<file path="src/rtl/wb_stage.sv">
// wb_stage -- register-file write-back stage.
//
// Merges two result sources into a single register-file write port:
//   - ALU results, flow-controlled with alu_valid/alu_ready.
//   - Load data, which is never stalled (no ready).
// When both sources arrive in the same cycle, the load wins and the ALU
// result is parked in a one-entry hold buffer. That entry drains on the
// next cycle without a load. The ALU is held off (alu_ready low) while the
// buffer is full, so ALU results keep their original order.
//
// Ports:
//   clk, rstn           clock, asynchronous active-low reset
//   alu_valid/ready     ALU handshake; alu_ready = !hold_v
//   alu_rd, alu_result  ALU destination register and value
//   mem_valid           load data offered (always accepted)
//   mem_rd              load destination register
//   mem_funct3          load type: LB/LH/LW/LBU/LHU
//   mem_addr_lo         load byte address [1:0]
//   mem_rdata           raw data-memory word
//   wr_en/addr/data     registered register-file write port
//   load_err            one-cycle pulse for a misaligned or illegal load
//   wb_count            number of committed register writes (wraps)

module wb_stage (
    input  logic        clk,
    input  logic        rstn,
    input  logic        alu_valid,
    output logic        alu_ready,
    input  logic [4:0]  alu_rd,
    input  logic [31:0] alu_result,
    input  logic        mem_valid,
    input  logic [4:0]  mem_rd,
    input  logic [2:0]  mem_funct3,
    input  logic [1:0]  mem_addr_lo,
    input  logic [31:0] mem_rdata,
    output logic        wr_en,
    output logic [4:0]  wr_addr,
    output logic [31:0] wr_data,
    output logic        load_err,
    output logic [31:0] wb_count
);

    logic        hold_v;
    logic [4:0]  hold_rd;
    logic [31:0] hold_data;

    logic [7:0]  ld_byte;
    logic [15:0] ld_half;
    logic [31:0] ld_data;
    logic        ld_err;

    logic        sel_v;
    logic [4:0]  sel_rd;
    logic [31:0] sel_data;
    logic        sel_err;
    logic        cap_hold;
    logic        clr_hold;

    assign alu_ready = !hold_v;

    // Load alignment and extension
    always_comb begin
        ld_byte = 8'h00;
        ld_half = mem_addr_lo[1] ? mem_rdata[31:16] : mem_rdata[15:0];
        ld_data = 32'h0;
        ld_err  = 1'b0;
        case (mem_addr_lo)
            2'd0:    ld_byte = mem_rdata[7:0];
            2'd1:    ld_byte = mem_rdata[15:8];
            2'd2:    ld_byte = mem_rdata[23:16];
            default: ld_byte = mem_rdata[31:24];
        endcase
        case (mem_funct3)
            3'b000: ld_data = {{24{ld_byte[7]}}, ld_byte};
            3'b100: ld_data = {24'h0, ld_byte};
            3'b001: begin
                ld_data = {{16{ld_half[15]}}, ld_half};
                ld_err  = mem_addr_lo[0];
            end
            3'b101: begin
                ld_data = {16'h0, ld_half};
                ld_err  = mem_addr_lo[0];
            end
            3'b010: begin
                ld_data = mem_rdata;
                ld_err  = (mem_addr_lo != 2'd0);
            end
            default: ld_err = 1'b1;
        endcase
    end

    // Source selection: load > hold buffer > ALU
    always_comb begin
        sel_v    = 1'b0;
        sel_rd   = 5'd0;
        sel_data = 32'h0;
        sel_err  = 1'b0;
        cap_hold = 1'b0;
        clr_hold = 1'b0;
        if (mem_valid) begin
            sel_v    = 1'b1;
            sel_rd   = mem_rd;
            sel_data = ld_data;
            sel_err  = ld_err;
            cap_hold = alu_valid && !hold_v;
        end else if (hold_v) begin
            sel_v    = 1'b1;
            sel_rd   = hold_rd;
            sel_data = hold_data;
            clr_hold = 1'b1;
        end else if (alu_valid) begin
            sel_v    = 1'b1;
            sel_rd   = alu_rd;
            sel_data = alu_result;
        end
    end

    always_ff @(posedge clk or negedge rstn) begin
        if (!rstn) begin
            wr_en     <= 1'b0;
            wr_addr   <= 5'd0;
            wr_data   <= 32'h0;
            load_err  <= 1'b0;
            wb_count  <= 32'h0;
            hold_v    <= 1'b0;
            hold_rd   <= 5'd0;
            hold_data <= 32'h0;
        end else begin
            wr_en    <= 1'b0;
            load_err <= sel_v && sel_err;
            // x0 writes and faulted loads are consumed silently; the
            // write port keeps its last address/data in that case.
            if (sel_v && !sel_err && (sel_rd != 5'd0)) begin
                wr_en    <= 1'b1;
                wr_addr  <= sel_rd;
                wr_data  <= sel_data;
                wb_count <= wb_count + 32'd1;
            end
            if (cap_hold) begin
                hold_v    <= 1'b1;
                hold_rd   <= alu_rd;
                hold_data <= alu_result;
            end else if (clr_hold) begin
                hold_v <= 1'b0;
            end
        end
    end

endmodule
</file>
<file path="config.mk">
export PLATFORM = ihp-sg13g2
export DESIGN_NAME = wb_stage
export DESIGN_NICKNAME = d
export VERILOG_FILES = /design/src/rtl/wb_stage.sv
export SDC_FILE = /design/constraint.sdc
export NUM_CORES = 1
export LEC_CHECK = 0
export ABC_AREA = 1
export BUFFER_PORTS_ARGS = -buffer_cell sg13g2_buf_4
export CORE_MARGIN = 20
export CORE_UTILIZATION = 45
export DETAILED_ROUTE_END_ITERATION = 8
export GPL_ROUTABILITY_DRIVEN = 0
export PLACE_DENSITY = 0.71
export SLEW_MARGIN = 20
export SYNTH_ARGS = -nofsm -noshare
export SYNTH_HDL_FRONTEND = slang
export SYNTH_SLANG_ARGS = --single-unit
</file>
<file path="constraint.sdc">
create_clock -name clk -period 2.1 [get_ports clk]
set_input_delay 0 -clock clk [delete_from_list [all_inputs] [get_ports clk]]
set_output_delay 0 -clock clk [all_outputs]
set_load 0.01 [all_outputs]
</file>
### After elaboration in Yosys (flattened, before gate mapping)

Index checks and enable logic that the tools add are counted.

| storage, ports and cells | value |
|---|---|
| bits in registers | 109 |
| input port bits | 83 |
| output and inout bits | 72 |
| word-level logic and storage cells | 48 |

| operators by class | value |
|---|---|
| reductions and logical operators | 13 |
| multiplexer cells | 20 |
| eq/ne operators | 6 |
| add/subtract/negate cells | 1 |

Operators with widths:

| kind | count |
|---|---|
| $pmux 32 s5 | 1 |
| $mux 32 | 3 |
| $add 32x1->32 const B | 1 |
| $pmux 8 s3 | 1 |
| $mux 16 | 1 |
| $mux 5 | 3 |
| $mux 1 | 10 |
| $eq 3x3->1 const B | 2 |
| $reduce_bool 5->1 | 1 |
| $logic_and 1x1->1 | 4 |
| $reduce_bool 2->1 | 2 |
| $reduce_or 2->1 | 2 |
| $eq 3x1->1 const B | 1 |
| $eq 3x2->1 const B | 1 |
| $logic_not 3->1 | 1 |
| $pmux 1 s3 | 1 |
| $eq 2x1->1 const B | 1 |
| $eq 2x2->1 const B | 1 |
| $logic_not 1->1 | 2 |
| $logic_not 2->1 | 1 |

### Logic depth before layout (Yosys ltp)

Gate-level depths: netlist of run 1.

| depth | value |
|---|---|
| word-level depth | 8 |
| mapped depth | 18 |
| depth with buffers taken out | 16 |

### Worst setup path before layout of run 1

Ideal clock, no wire load.

| timing | value |
|---|---|
| path type | reg-to-reg |
| start | register hold_v |
| end | register wb_count[23] |
| path buffers | 2 |
| clock period less this slack | 1.591 ns |
| arrival time | 1.467 ns |
| setup time | 0.123 ns |
| cell stages (with the launch flop) | 18 |
| slack | 0.509 ns |
| required time | 1.977 ns |
| cell sequence | dfrbpq_1 -> inv_2 -> nor2_2 -> buf_2 -> a21oi_1 -> nand2_2 -> nor2_1 -> nand3_1 -> nand2_2 -> buf_4 -> nor2b_2 -> nand2_2 -> nor2_2 -> nand2_2 -> nor2_2 -> and2_2 -> nand2_2 -> xnor2_1 |

| between the ends | value |
|---|---|
| cells in the longest elaborated chain, start to end | 4 |
| elaborated cells on any way between the ends | 7 |
| classes of those cells | 4 x mux; 3 x reduce/logical |

Ends and longest elaborated chain:

| item | line | text |
|---|---|---|
| start: declaration | 43 | `logic hold_v;` |
| start signal: assignment | 125 | `hold_v <= 1'b0;` |
| start signal: assignment | 140 | `hold_v <= 1'b1;` |
| start signal: assignment | 144 | `hold_v <= 1'b0;` |
| $mux 5 / $mux 1 (equally long branches) | 106 | `end else if (hold_v) begin` |
| $mux 5 / $mux 1 (equally long branches) | 100 | `if (mem_valid) begin` |
| $reduce_bool 5->1 / $logic_and 1x1->1 (equally long branches) | 133 | `if (sel_v && !sel_err && (sel_rd != 5'd0)) begin` |
| $logic_and 1x1->1 (*) | 133 |  |
| end signal: assignment | 137 | `wb_count <= wb_count + 32'd1;` |
| end: declaration | 40 | `output logic [31:0] wb_count` |

Every way passes the cells marked *; elsewhere a longest branch is shown, timed or not.
A chain may end at the register's enable or synchronous reset.

### Worst setup path after layout of run 1

| timing | value |
|---|---|
| start | input port mem_funct3[1] |
| end | register wb_count[23] |

| between the ends | value |
|---|---|
| cells in the longest elaborated chain, start to end | 7 |
| elaborated cells on any way between the ends | 12 |
| classes of those cells | 4 x eq/ne; 2 x mux; 6 x reduce/logical |

Ends and longest elaborated chain:

| item | line | text |
|---|---|---|
| start: declaration | 33 | `input logic [2:0] mem_funct3,` |
| $eq 3x3->1 (tied with other cells) | 73 | `case (mem_funct3)` |
| $reduce_or 2->1 (no source line) | - |  |
| $pmux 1 s3 (*) | 73 |  |
| $mux 1 (*) | 100 |  |
| $logic_not 1->1 (*) | 133 |  |
| $logic_and 1x1->1 (*) (2 in series) | 133 |  |

Marks and branches as above.

==> results of run 1 <==
## worst register-to-register path, stage delays in order, from the launching register on
cell and delay (ns):
dfrbpq_1 0.21, nor3_2 0.27, nand2_2 0.08, nand2_1 0.07, nor2_1 0.05, nand3_1 0.07
nand2_2 0.11, nor2b_2 0.13, nand2_2 0.10, nor2_2 0.15, nand2_2 0.10, nor2_2 0.12
and2_2 0.15, nand2_2 0.05, xnor2_1 0.08
## per-stage QoR
stage	utilization	instance area [um2]	hold slack, ns	instances
final	0.6350	14110	0.01826	852
after floorplan	-	10260	0.09701	607
after detailed placement	0.5675	12610	0.2019	786
after global placement	0.5675	12610	0.2011	786
after CTS	0.6342	14090	0.001816	850
after global routing	0.6350	14110	0.02828	852
## path summary, 6_finish.rpt
check / start / endpoint / slack, ns / cells after the start
hold / removal: mem_rdata[29] / wr_data[29]$_DFFE_PN0P_ / 0.02 / 4
setup / recovery: mem_funct3[1] / wb_count[23]$_DFFE_PN0P_ / 0.12 / 15
max in group asynchronous: rstn / hold_data[9]$_DFFE_PN0P_ / 1.25 / 4
min in group asynchronous: rstn / wb_count[13]$_DFFE_PN0P_ / 0.30 / 2
setup reg to reg: hold_v$_DFFE_PN0P_ / wb_count[23]$_DFFE_PN0P_ / 0.24 / 14
hold reg to reg: hold_rd[1]$_DFFE_PN0P_ / hold_rd[1]$_DFFE_PN0P_ / 0.30 / 2
## flip-flops by register name, indices dropped and copies added (netlist names)
signal and cells:
load_err 1, wr_data 32, hold_rd 5, hold_data 32
hold_v 1, wb_count 32, wr_en 1, wr_addr 5
## synthesized netlist by cell type, types with 2 or more instances
cell type | n | share of area
nand2b_1 | 2 | 0.0018
a21o_1 | 5 | 0.0062
a21oi_1 | 65 | 0.057
nand3_1 | 19 | 0.017
buf_8 | 4 | 0.0092
xnor2_1 | 14 | 0.020
nand2_1 | 102 | 0.072
dfrbpq_1 | 109 | 0.52
nor2_1 | 41 | 0.029
buf_1 | 29 | 0.021
nor3_1 | 4 | 0.0035
inv_1 | 44 | 0.023
nor2b_1 | 11 | 0.0097
nor3_2 | 5 | 0.0080
o21ai_1 | 23 | 0.020
a22oi_1 | 18 | 0.019
nand4_1 | 3 | 0.0032
a221oi_1 | 28 | 0.040
xor2_1 | 6 | 0.0085
nor2_2 | 5 | 0.0053
mux2_1 | 44 | 0.078
nand2_2 | 13 | 0.014
inv_2 | 3 | 0.0021
## metal layers
metal,global-route usage,share of wire
Metal2,0.2219,0.51
Metal3,0.1412,0.46
Metal4,0,0.025
Metal5,0,0
## cell families (layout without fill, tap and decap cells)
| logic type | after synthesis | after routing | synth area share |
|---|---|---|---|
| AND/OR/NAND/NOR | 211 | 211 | 0.1700 |
| AO/OA/AOI/OAI | 140 | 140 | 0.1441 |
| flip-flops | 109 | 109 | 0.5206 |
| buffers and inverters | 83 | 328 | 0.05925 |
| multiplexers | 44 | 44 | 0.07783 |
| XOR/XNOR | 20 | 20 | 0.02830 |
## layout make-up
| cell class | instances | area, um2 |
|---|---|---|
| Clock buffer | 17 | 749.3 |
| Fill cell | 1083 | 8110 |
| Inverter | 48 | 279.4 |
| Sequential cell | 109 | 5340 |
| Clock inverter | 3 | 16.33 |
| Timing Repair Buffer | 260 | 3413 |
| Multi-Input combinational cell | 415 | 4311 |
## placed cells by master (no fill, tap or decap), drive strengths merged
cell type    count
nor2            46
nand3           19
dlygate4sd3     44
mux2            44
and3             1
inv             51
nand2          115
buf            233
o21ai           23
nand3b           1
a21oi           66
a21o             5
nand2b           2
xor2             6
nand4            3
a22oi           18
nor2b           12
and2             2
xnor2           14
nor4             1
a221oi          28
dfrbpq         109
nor3             9
## power groups by stage
stage               logic (mW)  clock network, mW  registers [mW]
CTS                       1.06               1.77            3.45
finish                    1.05               1.75            3.44
global placement         0.991                  0            3.46
detailed placement        1.00                  0            3.47
global route              1.15               1.84            3.48
floorplan                0.413                  0            3.47
## what timing repair did
item	in CTS	in global routing
setup buffers	0	2
setup endpoints to repair	0	2
hold buffers	44	0
hold endpoints to repair	73	0
==> impl_metrics.py, run 1 <==
metrics = {
    "run_status": {
        "status": "finished, violations left",
        "violations": "fanout limit",
    },
    "layout": {
        "diodes": 0,
        "area_growth_pct": 37.53,
        "nets": 934,
        "drive_gt1_frac": 0.2418,
    },
    "setup_path": {
        "cpMostUsedCell": "nand2_2",
        "path_class": "in -> reg",
        "slowest_stage": "dlygate4sd3_1",
        "worstPathRequired_ns": 2.27,
        "cp_max_fo": 6,
        "startpoint_type": "input pin",
        "crit_chain": "dlygate4sd3_1, buf_4, nand2_1, dlygate4sd3_1, a21oi_2, a21oi_1, nand2_2, nor2b_2, nand2_2, nor2_2, nand2_2, nor2_2, and2_2, nand2_2, xnor2_1",
        "critPathBufInv": 3,
        "arrival_ns": 2.15,
        "crit_path_max_incr_delay_ns": 0.38,
        "cp-end-kind": "register",
        "cp_top_family": "simple AND/OR/NAND/NOR gates",
    },
    "global_route": {
        "grt_max_degree": 17,
        "grt_pass1_vias": 5409,
        "antenna_found_initial": 0,
        "grtUsageTotal": 0.08846,
        "grt_pass1_wl_um": 36910,
        "grt.overflow.total": 0,
    },
    "clock_network": {
        "htree_levels": 4,
        "insertion_delay_ns": 0.30,
        "cts.repair.resized": 0,
        "cts.sinks": 109,
        "numCtsBuffers": 17,
        "clockBufferDepth": 2,
        "cts_tree": "built",
        "clkTransAtPathRegs_ns": 0.03,
        "clockRootBuffer": "buf_8",
    },
    "yosys": {
        "syn_nets": 690,
        "yosys_warnings": 1,
        "netlist_area_mm2": 0.01026,
        "synth_ff_type": "dfrbpq_1",
        "ys_ff_latch": 109,
        "ys_seq_area_frac": 0.5206,
        "ys_types": 33,
        "synth.avg_cell_area_um2": 16.90,
        "netlist_instances": 607,
    },
    "detailed_routing": {
        "totalWireLength_um": 24000,
        "drt_pass1_iterations": 4,
        "wl_metal3_um": 11040,
        "dr_total_vias": 5061,
        "wl_metal2_um": 12350,
        "ant_nets": 0,
        "viasPerCell": 5.940,
        "drc": 0,
        "wl_metal4_um": 610,
        "wire_per_inst_um": 28.17,
        "dr.first_iter.drc_count": 216,
    },
    "floorplan": {
        "taps": 0,
        "initial_core_util": 0.4617,
        "core_mm2": 0.02222,
        "die-area_mm2": 0.03648,
        "rows": 39,
        "die_h_um": 191.0,
        "ios": 155,
        "dieWidth_um": 191.0,
    },
    "power": {
        "p_sw_frac": 0.1960,
        "p_total_mw": 6.239,
        "vdd.ir_drop.worst_v": 0.008859,
        "pwr-share-clk": 0.281,
        "seqPwrFrac": 0.552,
        "power_per_cell_area_mw_per_mm2": 442.2,
        "p_int_mw": 5.015,
        "switchingPower_mw": 1.223,
        "p_comb_frac": 0.168,
        "leakage_nw": 629.8,
    },
    "run": {
        "cap_violations": 0,
    },
    "sta": {
        "slew_viol_final": 0,
        "max_freq_ghz": 0.5051,
        "setup_ws_ns": 0.1203,
        "layout_min_cycle_time_ns": 1.980,
        "setup_violations": 0,
        "rsz0062_at_grt": "no",
        "skew_ns": 0.009470,
        "max-slew-margin-rel": 0.8351,
        "period_share": 0.9427,
        "tightest_slew_ns": 0.4135,
        "drv_fanout": 1,
        "fin_tns_setup_ns": 0,
        "hold_violations": 0,
    },
    "placement": {
        "place_hpwl_um": 19500,
        "io_buffers": 154,
        "post-place-ws_ns": 0.2331,
    },
    "worst_hold_path": {
        "min_path_type": "in -> reg",
    },
}
(Power assumes the default switching activity.)
==> run 2: changes to the inputs <==
Settings changed: CORE_UTILIZATION 45 to 50, GPL_TIMING_DRIVEN set to 0, PLACE_DENSITY 0.71 to 0.78.
==> run 2 against run 1 <==
Against the previous run: the run still ends with fanout limit unresolved; critical path type is now reg -> reg; flip-flop and latch count is the same; highest routed layer is now Metal5; combinational power rose by 7%; maximum frequency is 0.31% lower; non-clock buffer count rose by 26; utilization rose by 8.2 points; clock skew increased by 0.00082 ns; sequential power barely moved.
==> impl_metrics.py, run 2 (synthesis gave the netlist of run 1 again) <==
metrics = {
    "setup_path": {
        "worstPathRequired_ns": 2.29,
        "reg2reg_to": "wb_count[31]$_DFFE_PN0P_",
        "worstRegToRegCells": 14,
        "cp_max_fo": 8,
        "startpoint_type": "register",
        "path_class": "reg -> reg",
        "cp-end-kind": "register",
        "arrival_ns": 2.17,
        "r2r-start": "hold_v$_DFFE_PN0P_",
        "reg2reg_setup_slack_ns": 0.11,
    },
    "worst_hold_path": {
        "hold_depth": 5,
        "hold-path-endpoint": "wr_data[19]$_DFFE_PN0P_",
        "hold_start": "mem_rdata[19]",
        "min_path_type": "in -> reg",
    },
    "detailed_routing": {
        "dr_total_vias": 5601,
        "wire_per_inst_um": 31.56,
        "viasPerCell": 6.379,
        "totalWireLength_um": 27710,
        "drc": 0,
        "ant_nets": 0,
        "dr.first_iter.drc_count": 403,
        "drt_pass1_iterations": 4,
    },
    "sta": {
        "max_freq_ghz": 0.5036,
        "drv_fanout": 1,
        "setup_ws_ns": 0.1141,
        "hold_violations": 0,
        "max-slew-margin-rel": 0.8897,
        "rsz0062_at_grt": "no",
        "whs_ns": 0.04149,
        "skew_ns": 0.01029,
        "layout_min_cycle_time_ns": 1.986,
        "tightest_slew_ns": 0.2767,
        "setup_violations": 0,
        "period_share": 0.9456,
        "fin_tns_setup_ns": 0,
        "slew_viol_final": 0,
    },
    "run_status": {
        "violations": "fanout limit",
        "status": "finished, violations left",
    },
    "layout": {
        "layout_common_cells": "buf_4, dfrbpq_1, nand2_1",
        "final_common_cell": "buf_4",
        "diodes": 0,
        "final_util": 0.7174,
        "largestRegisters": "hold_data (32), wb_count (32), wr_data (32)",
        "area_growth_pct": 39.90,
        "nets": 960,
        "drive_gt1_frac": 0.2380,
    },
    "run": {
        "cap_violations": 0,
    },
    "clock_network": {
        "clkTransAtPathRegs_ns": 0.03,
        "cts.sinks": 109,
        "htree_levels": 4,
        "clockRootBuffer": "buf_8",
        "insertion_delay_ns": 0.30,
        "cts_tree": "built",
        "numCtsBuffers": 17,
        "clockBufferDepth": 2,
    },
    "floorplan": {
        "dieWidth_um": 183.2,
        "die_h_um": 183.2,
        "die-area_mm2": 0.03358,
        "rows": 37,
        "initial_core_util": 0.5128,
        "core_mm2": 0.02001,
        "ios": 155,
        "taps": 0,
    },
    "placement": {
        "place_hpwl_um": 21930,
        "post-place-ws_ns": -0.1678,
        "io_buffers": 152,
    },
    "global_route": {
        "grtUsageTotal": 0.1108,
        "grt_pass1_vias": 5752,
        "grt_max_degree": 17,
        "grt.overflow.total": 0,
        "antenna_found_initial": 0,
        "grt_pass1_wl_um": 41610,
    },
    "power": {
        "leakage_nw": 483.7,
        "pwr-share-clk": 0.275,
        "p_sw_frac": 0.2009,
        "power_per_cell_area_mw_per_mm2": 438.7,
        "p_comb_frac": 0.178,
        "vdd.ir_drop.worst_v": 0.003498,
        "switchingPower_mw": 1.265,
        "p_int_mw": 5.031,
        "seqPwrFrac": 0.547,
    },
}
==> run 2: worst max path at each step <==
| stage | depth (start not counted) | slack (ns) | from | endpoint |
|---|---|---|---|---|
| floorplan | 17 | 0.51 | hold_v$_DFFE_PN0P_ | wb_count[23]$_DFFE_PN0P_ |
| CTS | 18 | 0.05 | hold_v$_DFFE_PN0P_ | wb_count[23]$_DFFE_PN0P_ |
| finish | 14 | 0.11 | hold_v$_DFFE_PN0P_ | wb_count[31]$_DFFE_PN0P_ |
| global route | 14 | 0.006 | hold_v$_DFFE_PN0P_ | wr_data[7]$_DFFE_PN0P_ |
| detailed placement | 18 | -0.17 | hold_v$_DFFE_PN0P_ | wb_count[23]$_DFFE_PN0P_ |
| global placement | 13 | 0.26 | hold_v$_DFFE_PN0P_ | wr_data[11]$_DFFE_PN0P_ |
==> run 2: cell type report <==
cell class	instances	area [um2]
inverters	48	279.4
clock inverters	3	16.33
flip-flops and latches	109	5340
repair buffers	251	3328
multi-input cells	415	4311
plain buffers	35	328.4
clock buffers	17	749.3
fillers	871	5654
==> run 2: repair_timing <==
item,in CTS,in global routing
setup buffers,1,3
hold buffers,43,0
resized for setup,2,3
endpoints found under the hold margin,70,0
pin swaps,0,2
endpoints found under the setup margin,26,22
==> run 2: through the flow <==
stage | power (mW) | instances | instance area [um2]
2_1_floorplan | 3.884 | 607 | 10260
3_5_place_dp | 4.522 | 811 | 12840
3_3_place_gp | 4.442 | 759 | 12460
5_1_grt | 6.505 | 878 | 14350
6_report | 6.297 | 878 | 14350
4_1_cts | 6.315 | 875 | 14320
==> run 2: metal layers <==
layer / global-route usage / vias to the layer above / share of wire / routed length (um)
Metal1: - / 2703 / - / -
Metal2: 0.2817 / 2633 / 0.51 / 14250
Metal3: 0.1705 / 259 / 0.43 / 12040
Metal4: 0.004437 / 6 / 0.050 / 1397
Metal5: 0 / - / 0.00072 / 20
==> run 2: worst max-delay path, cell delays in order (launching register included) <==
cell and delay, ns:
dfrbpq_1 0.22, nor3_2 0.14, buf_8 0.11, buf_4 0.12, nand2_2 0.06, nand2_2 0.05
nor2_1 0.05, nand3_1 0.08, nand4_1 0.25, nor3_2 0.22, nand3_1 0.26, nor2_1 0.14
nand3_1 0.10, nand2_1 0.05, nand2_1 0.04
==> run 2: power by group through the flow <==
stage | registers (mW) | logic, mW | clock network [mW]
2_1_floorplan | 3.47 | 0.413 | 0
5_1_grt | 3.48 | 1.21 | 1.82
3_5_place_dp | 3.46 | 1.06 | 0
6_report | 3.45 | 1.12 | 1.73
4_1_cts | 3.44 | 1.12 | 1.75
3_3_place_gp | 3.45 | 0.995 | 0
